File: src/rtl/uart_msg_sequencer.sv
// Debounces four active-low buttons and streams a fixed ASCII message per press
// over a valid/ready byte handshake. Optional hold-to-repeat: UART_MSG_AUTO_REPEAT_EN.
module uart_msg_sequencer #(
    parameter int DEBOUNCE_CYCLES = 500000,
    parameter int REPEAT_CYCLES   = 25000000
) (
    input  logic       clk,
    input  logic       rst,
    input  logic [3:0] btn_n,
    output logic [7:0] byte_data,
    output logic       byte_valid,
    input  logic       byte_ready,
    output logic       busy,
    output logic [1:0] msg_id
);

    localparam int DB_W = (DEBOUNCE_CYCLES > 2) ? $clog2(DEBOUNCE_CYCLES) : 1;

    typedef enum logic {
        ST_IDLE,
        ST_SEND
    } state_t;

    state_t      r_state;
    logic [3:0]  r_sync1;
    logic [3:0]  r_sync2;
    logic [3:0]  r_deb;
    logic [3:0]  r_deb_d;
    logic [DB_W-1:0] r_db_cnt [4];
    logic [2:0]  r_idx;
    logic [7:0]  r_data;
    logic        r_valid;
    logic        r_busy;
    logic [1:0]  r_msg_id;

    logic [3:0]  w_press;
    logic [3:0]  w_rep_press;
    logic [3:0]  w_start_vec;
    logic        w_start;
    logic [1:0]  w_sel;

    function automatic logic [7:0] rom_byte(input logic [1:0] id, input logic [2:0] idx);
        logic [7:0] b;
        b = 8'h00;
        case ({id, idx})
            {2'd0, 3'd0}: b = "s";
            {2'd0, 3'd1}: b = "e";
            {2'd0, 3'd2}: b = "a";
            {2'd0, 3'd3}: b = "n";
            {2'd0, 3'd4}: b = 8'h0D;
            {2'd0, 3'd5}: b = 8'h0A;
            {2'd1, 3'd0}: b = "w";
            {2'd1, 3'd1}: b = "a";
            {2'd1, 3'd2}: b = "s";
            {2'd1, 3'd3}: b = " ";
            {2'd1, 3'd4}: b = 8'h0D;
            {2'd1, 3'd5}: b = 8'h0A;
            {2'd2, 3'd0}: b = "e";
            {2'd2, 3'd1}: b = "r";
            {2'd2, 3'd2}: b = "e";
            {2'd2, 3'd3}: b = " ";
            {2'd2, 3'd4}: b = 8'h0D;
            {2'd2, 3'd5}: b = 8'h0A;
            {2'd3, 3'd0}: b = "#";
            {2'd3, 3'd1}: b = "1";
            {2'd3, 3'd2}: b = "2";
            {2'd3, 3'd3}: b = "3";
            {2'd3, 3'd4}: b = "4";
            {2'd3, 3'd5}: b = "5";
            {2'd3, 3'd6}: b = 8'h0A;
            default:      b = 8'h00;
        endcase
        return b;
    endfunction

    function automatic logic [2:0] last_idx(input logic [1:0] id);
        return (id == 2'd3) ? 3'd6 : 3'd5;
    endfunction

    // Two-flop synchronizer, then a per-button stability counter.
    always_ff @(posedge clk) begin
        // NOTE: state registers use non-blocking assignments so every flop samples pre-edge values.
        if (rst) begin
            r_sync1 <= 4'b1111;
            r_sync2 <= 4'b1111;
            r_deb   <= 4'b1111;
            r_deb_d <= 4'b1111;
            for (int i = 0; i < 4; i++) r_db_cnt[i] <= '0;
        end else begin
            r_sync1 <= btn_n;
            r_sync2 <= r_sync1;
            r_deb_d <= r_deb;
            for (int i = 0; i < 4; i++) begin
                if (r_sync2[i] == r_deb[i]) begin
                    r_db_cnt[i] <= '0;
                end else if (r_db_cnt[i] == DB_W'(DEBOUNCE_CYCLES - 1)) begin
                    r_deb[i]    <= r_sync2[i];
                    r_db_cnt[i] <= '0;
                end else begin
                    r_db_cnt[i] <= r_db_cnt[i] + 1'b1;
                end
            end
        end
    end

    assign w_press = r_deb_d & ~r_deb;

`ifdef UART_MSG_AUTO_REPEAT_EN
    localparam int RP_W = (REPEAT_CYCLES > 2) ? $clog2(REPEAT_CYCLES) : 1;

    logic [RP_W-1:0] r_rep_cnt;
    logic            w_rep_hold;
    logic            w_rep_fire;

    assign w_rep_hold = (r_state == ST_IDLE) && !r_deb[r_msg_id];
    assign w_rep_fire = w_rep_hold && (r_rep_cnt == RP_W'(REPEAT_CYCLES - 1));

    always_ff @(posedge clk) begin
        if (rst || !w_rep_hold || w_rep_fire) begin
            r_rep_cnt <= '0;
        end else begin
            r_rep_cnt <= r_rep_cnt + 1'b1;
        end
    end

    always_comb begin
        w_rep_press = 4'b0000;
        if (w_rep_fire) w_rep_press[r_msg_id] = 1'b1;
    end
`else
    // Repeat disabled: the parameter only keeps the interface identical across builds.
    assign w_rep_press = (REPEAT_CYCLES < 0) ? 4'b1111 : 4'b0000;
`endif

    assign w_start_vec = w_press | w_rep_press;
    assign w_start     = |w_start_vec;

    always_comb begin
        // NOTE: default first so no path leaves w_sel unassigned and infers a latch.
        w_sel = 2'd0;
        if      (w_start_vec[0]) w_sel = 2'd0;
        else if (w_start_vec[1]) w_sel = 2'd1;
        else if (w_start_vec[2]) w_sel = 2'd2;
        else if (w_start_vec[3]) w_sel = 2'd3;
    end

    // Presses arriving while a message is in flight are dropped, not queued.
    always_ff @(posedge clk) begin
        if (rst) begin
            r_state  <= ST_IDLE;
            r_valid  <= 1'b0;
            r_data   <= 8'h00;
            r_busy   <= 1'b0;
            r_msg_id <= 2'd0;
            r_idx    <= 3'd0;
        end else begin
            case (r_state)
                ST_IDLE: begin
                    if (w_start) begin
                        r_msg_id <= w_sel;
                        r_idx    <= 3'd0;
                        r_data   <= rom_byte(w_sel, 3'd0);
                        r_valid  <= 1'b1;
                        r_busy   <= 1'b1;
                        r_state  <= ST_SEND;
                    end
                end
                ST_SEND: begin
                    if (byte_ready) begin
                        if (r_idx == last_idx(r_msg_id)) begin
                            r_valid <= 1'b0;
                            r_busy  <= 1'b0;
                            r_state <= ST_IDLE;
                        end else begin
                            r_idx  <= r_idx + 3'd1;
                            r_data <= rom_byte(r_msg_id, r_idx + 3'd1);
                        end
                    end
                end
                default: r_state <= ST_IDLE;
            endcase
        end
    end

    assign byte_data  = r_data;
    assign byte_valid = r_valid;
    assign busy       = r_busy;
    assign msg_id     = r_msg_id;

endmodule

File: config.mk
export PLATFORM = asap7
export DESIGN_NAME = uart_msg_sequencer
export DESIGN_NICKNAME = d
export VERILOG_FILES = /design/src/rtl/uart_msg_sequencer.sv
export SDC_FILE = /design/constraint.sdc
export NUM_CORES = 1
export LEC_CHECK = 0
export ABC_CLOCK_PERIOD_IN_PS = 240
export BUFFER_PORTS_ARGS = -buffer_cell BUFx3_ASAP7_75t_R
export CORE_MARGIN = 1.2
export CORE_UTILIZATION = 40
export CORNER = BC
export CTS_CLUSTER_DIAMETER = 25
export CTS_CLUSTER_SIZE = 28
export DETAILED_ROUTE_END_ITERATION = 7
export SLEW_MARGIN = 20
export SYNTH_ARGS = -nofsm -noshare
export SYNTH_HDL_FRONTEND = slang
export SYNTH_SLANG_ARGS = --single-unit
File: constraint.sdc
# times in ps, capacitances in fF
create_clock -name clk -period 240 [get_ports clk]
set_clock_uncertainty 20 [all_clocks]
set_input_delay 48 -clock clk [delete_from_list [all_inputs] [get_ports clk]]
set_output_delay 48 -clock clk [all_outputs]
set_load 2 [all_outputs]
* After elaboration in Yosys (flattened, before gate mapping)
Memories as Yosys holds them, arrays and structs flattened.
Cells that the tools add are included.
** Word-level totals
- ROM bits :: 224
- Memories kept :: 2
- Register bits :: 31
- Memory bits (writable) :: 76
** Memories
- (no name shown) :: depth 32, bits a word 7, rd ports 1, clocked after Yosys merged registers in 0, wr ports 0, line 45 : case ({id, idx})
- r_db_cnt :: depth 4, bits a word 19, rd ports 4, clocked after Yosys merged registers in 0, wr ports 4, line 29 : logic [DB_W-1:0] r_db_cnt [4];
** Cells by class
- Add/sub/neg operators :: 5
- Eq/ne operators :: 17
- Mux-type cells :: 80
- Reduce and logical (&&, ||, !) cells :: 9
- Bitwise logic cells :: 19
** Operator list (number)
- $mux 19 :: 12
- $add 19x1->19 const B :: 4
- $eq 19x19->1 const B :: 4
- $mux 1 :: 52
- $pmux 8 s4 :: 1
- $mux 8 :: 3
- $pmux 8 s2 :: 1
- $or 1x1->1 :: 12
- $mux 2 :: 5
- $reduce_and 2->1 :: 5
- $mux 3 :: 3
- $eq 2x2->1 const B :: 3
- $ne 2x2->1 const B :: 3
- $pmux 3 s2 :: 1
- $reduce_and 3->1 :: 2
- $not 1->1 :: 5
- $and 4x4->4 :: 1
- $eq 1x1->1 :: 4
- $not 4->4 :: 1
- $pmux 1 s2 :: 2
- $reduce_or 4->1 :: 1
- $add 3x1->3 const B :: 1
- $eq 3x3->1 :: 1
- $eq 2x1->1 const B :: 1
- other kinds (2) :: 2

* Longest topological paths before layout
Gate-level depths: netlist of the first run.
- Depth after elaboration :: 10
- Mapped depth :: 7
- Depth with buffers taken out :: 5

* Worst setup path before layout of the first run
No wires, ideal clock.
- Path type :: register to register
- From :: memory r_db_cnt[1][0] (netlist name)
- To :: memory r_db_cnt[1][17] (netlist name)
- Buffers on the path :: 1
- Slack :: -13.4 ps
- Stages on the path, launching flop included :: 7
- Data arrival time :: 218.5 ps
- Setup time :: 14.9 ps
- Cell sequence :: DFFHQNx1 OR5x2 OR4x1 BUFx6f OR5x1 XOR2x2 AND2x4
** RTL lines (line)
- from (decl) :: 29

==> flow_summary.ini, run 1 <==
[outcome]
run_status = completed

[sta]
slew_violations = 0
grt_setup_unrepaired = false
max_clock_freq_mhz = 4300
relSlewSlack = 0.832
timing.final.crit_period_ps = 233
hold_violations = 0
layout_setup_ws_ps = 7.41
setup_viol = 0
tns_ps = 0
tightestPinTransition_ps = 53.8
fin_crit_sh = 0.969

[global_routing]
track_usage = 0.0606
first_global_vias = 4545
grt_start_max_net_pins = 22
grt_pass1_wl_mm = 2.03
grt-ovfl-total = 0

[job]
max_cap_viol_count = 0

[worst_setup_path]
startpoint = r_db_cnt[1][0]
r2r_slack_ps = 7
r2r-end = r_db_cnt[1][17]
start_kind = register
worstPathArrival_ps = 256
cp.required_ps = 264
timing.rr.start = r_db_cnt[1][0]
rr_worst_depth = 5
crit_type = reg2reg
critical_path_peak_fanout = 6
cp-end-kind = register

[logic_synthesis]
yosys.area.top_type = DFFHQNx1
async_reset_ff_frac = 0
synth_nets = 540
synth.avg_cell_area_um2 = 0.134
synthTopCellsByArea = DFFHQNx1 43%, AND3x1 8.1%, NAND2x1 6.8%, OR3x1 4.5%, XOR2x2 4.0%
synth_top_area_share = 0.432
ys_dominant_reg_cell = DFFHQNx1
ys_warn_count = 1
synthCells = 533
synth-seq-cells = 106
ys_types = 37
yosysSeqAreaShare = 0.432
syn_area_um2 = 71.6

[floorplanning]
num_rows = 48
die_area_um2 = 249
core-area_um2 = 172
ios = 19
initial_core_util = 0.416
die_y_um = 15.8
dieWidth_um = 15.8

[cts]
clock-sinks = 106
root_buffer = BUFx4
insertion_delay_ps = 53
htreeDepth = 3
cts_made_buffers = 9
clockBufferDepth = 2
clk_pin_slew_worst_paths_ps = 26
cts_tree = built

[power_and_ir_drop]
cellLeakagePower_nw = 55.3
powerDensity_nw_per_um2 = 13500
peakVddDrop_mv = 4.85

[place]
place_ws_ps = -4.95
gp_congestion = 0.537
hpwlAfterDp_um = 852
io_buffer_count = 17
dpl.cell_count = 669

[routing]
wirelength_m2_um = 496
drt_first_pass_iters = 4
num_vias = 4739
wl_mm = 1.18
detail-route-antenna-nets = 0
m3WireLength_um = 596
via_per_inst = 6.78
wl_per_cell_um = 1.69
drc_errors = 0
wl_m4_um = 72
drt_iter0_drc = 150

[final_layout]
drive_gt1_frac = 0.322
mostFrequentLayoutCells = 105 x DFFHQNx1, 66 x AND3x1, 64 x BUFx3
final_common_cell = DFFHQNx1
final_nets = 605
nFillCells = 882
syn_to_final_growth_pct = 13.6
antennaDiodeCount = 0
instances_no_fill = 699

[worst_hold_path]
whs_path_depth = 3
min_to = byte_data[1]
min_path_type = in2reg
hold_start = rst
## per-layer routing
layer  vias up  part of all wire  GRT usage
M3         161              0.50      0.123
M1        1986                 -          -
M2        2572              0.42      0.135
M7           -                 0          0
M6           0                 0          0
M5           0             0.015     0.0135
M4          20             0.061     0.0236
## logic make-up after synthesis
kind of cell	Yosys count	share of synthesized area
and+or+nand+nor	262	0.338
DFF	106	0.432
AOI/OAI and AO/OA	77	0.127
buffers and inverters	63	0.0485
xor gates and xnor gates	24	0.0538
other	1	0.000611
## final cells by class
| cell class | count | area (µm²) | area share |
|---|---|---|---|
| multi-input cells | 363 | 37.2 | 0.458 |
| flip-flops and latches | 106 | 30.9 | 0.380 |
| repair buffers | 76 | 6.47 | 0.0796 |
| well taps | 96 | 2.80 | 0.0344 |
| inverters | 41 | 1.79 | 0.0221 |
| clock inverters | 7 | 1.12 | 0.0138 |
| clock buffers | 9 | 0.919 | 0.0113 |
| tie cells | 1 | 0.0437 | 0.000538 |
## registers in the layout, summed over array words and instances (netlist names)
signal	cells
r_deb_d	4
r_db_cnt	76
r_state	1
r_sync1	4
byte_data	7
r_sync2	4
msg_id	2
r_idx	3
busy	1
r_deb	4
## metrics by stage
step | total power [mW] | hold slack [ps] | area (µm²) | utilization
5_1_grt | 1.12 | 0.728 | 81.3 | 0.472
4_1_cts | 1.11 | 0.197 | 81.2 | 0.471
3_5_place_dp | 0.716 | 10.8 | 78.1 | 0.454
2_1_floorplan | 0.709 | 10.4 | 71.6 | -
6_report | 1.10 | 2.05 | 81.3 | 0.472
3_3_place_gp | 0.716 | 11.3 | 78.1 | 0.454
## synthesized netlist by cell type (all sizes together) (9+ instances only)
| library cell | count |
|---|---|
| NOR2 | 9 |
| INV | 41 |
| OAI21 | 20 |
| AND3 | 67 |
| OR3 | 40 |
| DFFHQN | 106 |
| BUF | 22 |
| AND2 | 25 |
| OR4 | 22 |
| OA211 | 12 |
| AO21 | 18 |
| XOR2 | 18 |
| OR2 | 21 |
| NAND2 | 56 |
| AND4 | 9 |
## worst max-delay path: stages, from the launching register on
cell and delay [ps]:
DFFHQNx1 41, OR5x2 42, OR4x2 39, OR5x1 39, XOR2x2 29, AND2x4 13
## how the worst max path moves through the flow
stage                           end  slack (ps)  cells past startpoint
detailed placement  r_db_cnt[2][13]          -5                      5
floorplan           r_db_cnt[1][17]         -10                      6
global route              msg_id[1]           1                      3
finish              r_db_cnt[1][17]           7                      5
global placement    r_db_cnt[2][13]          -2                      5
CTS                 r_db_cnt[3][18]           3                      5
## timing repair
item | in CTS | in global routing
setup buffers | 1 | 1
gates cloned | 0 | 0
hold buffers | 12 | 0
gates resized for setup | 1 | 3
pin swaps | 1 | 0
endpoints found under the setup margin | 1 | 5
endpoints found under the hold margin | 9 | 0
## power by group
part | internal, mW | total [mW] | switching, mW
registers | 0.663 | 0.665 | 0.00202
logic | 0.0139 | 0.0283 | 0.0144
clock network | 0.127 | 0.403 | 0.276
Note: power is estimated with default switching activity, not from simulation.
==> inputs of run 2 (changes only) <==
- ABC_AREA: default -> 1
- CTS_BUF_LIST: default -> BUFx8_ASAP7_75t_R
==> run 2 against run 1 <==
Sequential cell count is the same. Cell count grew 21%. Register-to-register slack gained 17 ps. First-iteration DRC count shrank 65%. Utilization shrank 2.6 points. Clock power grew 6.0%. Via count grew 11%. Worst setup slack gained 13 ps. Global-route usage shrank 0.34 points. Combinational power grew 2%. Die area grew 21%.
==> flow_summary.ini, run 2 <==
[sta]
hold_violations = 0
max_clock_freq_mhz = 4550
fin_crit_sh = 0.915
timing.final.crit_period_ps = 220
relSlewSlack = 0.673
tns_ps = 0
tightestPinTransition_ps = 105
grt_setup_unrepaired = false
slew_violations = 0
setup_viol = 0

[logic_synthesis]
async_reset_ff_frac = 0
yosysSeqAreaShare = 0.344
ys_types = 35
synth_nets = 707
syn_area_um2 = 89.8
synth.avg_cell_area_um2 = 0.128
yosysMostFrequentCell = NOR2x1
ys_warn_count = 1
synth-seq-cells = 106
synthTopCellsByCount = 125 x NOR2x1, 106 x DFFHQNx1, 81 x INVx1
synthTopCellsByArea = DFFHQNx1 34%, NOR2x1 12%, NAND2x1 7.5%, XOR2x2 5.2%, AOI21x1 4.7%
synthCells = 700
ys_dominant_reg_cell = DFFHQNx1
yosys.area.top_type = DFFHQNx1
synth_top_area_share = 0.344

[floorplanning]
die_area_um2 = 302
die_y_um = 17.4
core-area_um2 = 217
dieWidth_um = 17.4
ios = 19
num_rows = 54
initial_core_util = 0.413

[global_routing]
grt_pass1_wl_mm = 2.33
grt_start_max_net_pins = 18
grt-ovfl-total = 0
track_usage = 0.0571
first_global_vias = 5332

[final_layout]
largest_register_ffs = 76
mostFrequentLayoutCells = 125 x NOR2x1, 106 x DFFHQNx1, 82 x INVx1
drive_gt1_frac = 0.249
regMostFlops = r_db_cnt
nFillCells = 1100
antennaDiodeCount = 0
regArea_um2 = 30.9
syn_to_final_growth_pct = 7.87
final_common_cell = NOR2x1
multi_input_area_um2 = 52.8
instances_no_fill = 848
final_nets = 742
utilization = 0.446

[routing]
drc_errors = 0
num_vias = 5256
wl_per_cell_um = 1.56
detail-route-antenna-nets = 0
drt_iter0_drc = 53
drt_first_pass_iters = 2
wl_mm = 1.32
via_per_inst = 6.20

[power_and_ir_drop]
combPwrFrac = 0.026
p_seq_frac = 0.594
peakVddDrop_mv = 3.89
power_frac_clock = 0.380
p_total_mw = 1.12
p_int_mw = 0.863
switchingPower_mw = 0.261
swShare = 0.232
cellLeakagePower_nw = 58.4
powerDensity_nw_per_um2 = 11600

[worst_setup_path]
cpPeakStageDelay_ps = 47
cp-end-kind = output port
cp_common_cell = BUFx3
crit_slowest_cell = DFFHQNx1
startpoint = msg_id[0]
critical_path_peak_fanout = 6
timing.rr.start = r_db_cnt[0][0]
path_cells = BUFx3 -> INVx1 -> BUFx3
cp.required_ps = 172
worstPathArrival_ps = 152
crit_type = reg2out
start_kind = register

[place]
io_buffer_count = 17
hpwlAfterDp_mm = 1.04
gp_congestion = 0.521
dpl.cell_count = 828

[cts]
insertion_delay_ps = 44
cts_post_setup_buffers_inserted = 0
htreeDepth = 3
cts_made_buffers = 9
clockBufferDepth = 2
clock-sinks = 106
root_buffer = BUFx8
cts_tree = built
clk_pin_slew_worst_paths_ps = 15

[outcome]
run_status = completed

[worst_hold_path]
hold_start = byte_ready
min_path_type = in2reg

[job]
max_cap_viol_count = 0
run 2: metal layers:
layer / global-route usage / wire [µm] / up-vias
M4: 0.0166 / 56 / 21
M3: 0.119 / 677 / 104
M5: 0.0135 / 22 / 0
M2: 0.127 / 563 / 2857
M1: - / - / 2274
M6: 0 / 0 / 0
M7: 0 / 0 / -
run 2: cells by family after synthesis:
logic type,Yosys count,synth area share
AND/OR/NAND/NOR,349,0.397
flip-flops,106,0.344
AO/OA/AOI/OAI,105,0.130
buffers and inverters,105,0.0677
XOR/XNOR,34,0.0607
other,1,0.000487
run 2: through the flow:
stage,hold slack (ps),worst slack [ps],instance area [µm²]
detailed placement,10.7,22.4,94.3
floorplan,10.4,31.0,89.8
global route,4.71,13.2,96.9
CTS,5.49,18.2,96.9
global placement,11.3,23.7,94.3
finish,7.51,20.4,96.9
run 2: final cells by class:
cell class / count / share of cell area
Clock buffer: 9 / 0.0163
Clock inverter: 7 / 0.00767
Inverter: 87 / 0.0414
Multi-Input combinational cell: 488 / 0.545
Sequential cell: 106 / 0.319
Tap cell: 108 / 0.0325
Tie cell: 1 / 0.000451
Timing Repair Buffer: 42 / 0.0379
run 2: power by group through the flow:
stage	combinational, mW	sequential [mW]	clock [mW]
final	0.0288	0.669	0.427
after global placement	0.0273	0.692	0
after detailed placement	0.0276	0.692	0
after CTS	0.0291	0.669	0.438
after global routing	0.0302	0.668	0.457
after floorplan	0.0225	0.692	0
run 2: critical path: cells and delay by family, from the launching register on:
family                 cells  cell delay (ps)
flip-flops                 1               47
buffers and inverters      3               61
run 2: worst paths after layout:
kind,slack (ps),end,depth (start not counted)
max reg2reg,25,r_db_cnt[0][16],7
max,20,msg_id[0],3
min reg2reg,11,r_sync2[0],1
min,8,busy,3
run 2: timing repair:
action,CTS,global route
endpoints found under the hold margin,4,0
resized for setup,0,0
hold buffers,4,0
==> inputs of run 3 (changes only) <==
- CORE_UTILIZATION: 40 -> 50
- PLACE_DENSITY: default -> 0.71
- SETUP_SLACK_MARGIN: default -> 30.0
==> run 3 against run 2 <==
Via count grew 2.2%. Highest routed layer unchanged. First-iteration DRC count grew to 2.5 times the previous value. Clock power grew 4%. Largest power group unchanged. Largest cell class unchanged. Final area grew 1.4%. Cell count grew 0.35%. Register-to-register slack gained 11 ps. Power grew 1.3%. Non-clock buffer count grew 13.
==> flow_summary.ini, run 3 (synthesized netlist as in run 2, its figures left out) <==
[worst_hold_path]
min_to = r_sync1[3]
hold_start = btn_n[3]
whs_path_depth = 3
min_path_type = in2reg

[power_and_ir_drop]
switchingPower_mw = 0.270
p_seq_frac = 0.586
peakVddDrop_mv = 5.90
power_frac_clock = 0.388
p_int_mw = 0.870
p_total_mw = 1.14
powerDensity_nw_per_um2 = 11600
swShare = 0.237
combPwrFrac = 0.026
cellLeakagePower_nw = 61.3

[worst_setup_path]
cp.required_ps = 252
crit_type = reg2reg
worstPathArrival_ps = 216
r2r_slack_ps = 36
timing.rr.start = r_db_cnt[0][4]
r2r-end = r_db_cnt[0][16]
critical_path_peak_fanout = 7
cp-end-kind = register
start_kind = register
rr_worst_depth = 7

[cts]
clk_pin_slew_worst_paths_ps = 19
insertion_delay_ps = 44
cts_made_buffers = 9
clock-sinks = 106
root_buffer = BUFx8
cts_tree = built
htreeDepth = 3
clockBufferDepth = 2

[sta]
grt_setup_unrepaired = true
timing.final.crit_period_ps = 204
max_clock_freq_mhz = 4900
layout_setup_ws_ps = 35.9
relSlewSlack = 0.798
fin_crit_sh = 0.851
setup_viol = 0
slew_violations = 0
hold_violations = 0
tightestPinTransition_ps = 64.5
tns_ps = 0

[floorplanning]
die_y_um = 15.8
num_rows = 49
core-area_um2 = 176
ios = 19
dieWidth_um = 15.8
initial_core_util = 0.509
die_area_um2 = 250

[routing]
drt_iter0_drc = 133
num_vias = 5373
m3WireLength_um = 648
drt_first_pass_iters = 3
wirelength_m2_um = 537
drc_errors = 0
wl_per_cell_um = 1.48
wl_mm = 1.26
via_per_inst = 6.31
wl_m4_um = 55
detail-route-antenna-nets = 0

[final_layout]
final_nets = 755
final_common_cell = NOR2x1
drive_gt1_frac = 0.272
regArea_um2 = 31.0
multi_input_area_um2 = 52.8
regMostFlops = r_db_cnt
largest_register_ffs = 76
nFillCells = 894
syn_to_final_growth_pct = 9.35
antennaDiodeCount = 0
mostFrequentLayoutCells = 125 x NOR2x1, 100 x DFFHQNx1, 80 x INVx1

[place]
hpwlAfterDp_um = 977
io_buffer_count = 17
place_ws_ps = 22.9
gp_congestion = 0.538

[global_routing]
first_global_vias = 5153
grt_pass1_wl_mm = 2.21
grt_start_max_net_pins = 19
track_usage = 0.0654
grt-ovfl-total = 0

[job]
max_cap_viol_count = 0

[outcome]
run_status = completed
## run 3: worst max-delay path: stages, from the launching register on
cell and delay (ps):
DFFHQNx1 51, NOR2x1 22, NAND2x1 17, NOR2x2 18, NAND2x1 18, INVx1 16
AO21x1 21, AOI21x1 9
## run 3: final cells by class
cell class | instances | area share
multi-input combinational | 488 | 0.537
timing repair buffer | 55 | 0.0514
inverter | 87 | 0.0413
clock buffer | 9 | 0.0160
sequential | 106 | 0.316
tie | 1 | 0.000445
tap | 98 | 0.0291
clock inverter | 7 | 0.00876
## run 3: worst max path at each step
stage	startpoint	cells after the start	end
5_1_grt	r_db_cnt[0][4]	7	r_db_cnt[0][16]
4_1_cts	msg_id[0]	2	msg_id[0]
2_1_floorplan	r_db_cnt[0][0]	7	r_db_cnt[0][13]
6_report	r_db_cnt[0][4]	7	r_db_cnt[0][16]
3_5_place_dp	rst	7	r_db_cnt[1][18]
3_3_place_gp	rst	7	r_db_cnt[1][18]
## run 3: timing repair
item | 4_1_cts | 5_1_grt
cloned | 0 | 0
hold buffers | 4 | 0
pin swaps | 1 | 5
gates resized for setup | 4 | 5
endpoints found under the hold margin | 4 | 0
endpoints found under the setup margin | 5 | 23
setup buffers | 5 | 16
## run 3: layer usage
metal / GRT usage / share of wire
M4: 0.0151 / 0.044
M7: 0 / 0
M3: 0.139 / 0.51
M5: 0.0163 / 0.017
M6: 0 / 0
M2: 0.145 / 0.43
## run 3: power by group through the flow
stage,clock [mW],combinational [mW],sequential [mW]
2_1_floorplan,0,0.0225,0.692
3_3_place_gp,0,0.0269,0.692
3_5_place_dp,0,0.0270,0.692
4_1_cts,0.454,0.0295,0.669
5_1_grt,0.471,0.0307,0.668
6_report,0.442,0.0293,0.668
## run 3: metrics by stage
stage | instance area [µm²] | hold slack, ps | util | instances
CTS | 96.7 | 5.30 | 0.548 | 835
finish | 98.2 | 6.76 | 0.557 | 851
global route | 98.2 | 4.84 | 0.557 | 851
floorplan | 89.8 | 10.4 | - | 700
global placement | 93.4 | 10.8 | 0.529 | 810
detailed placement | 93.4 | 10.8 | 0.529 | 810
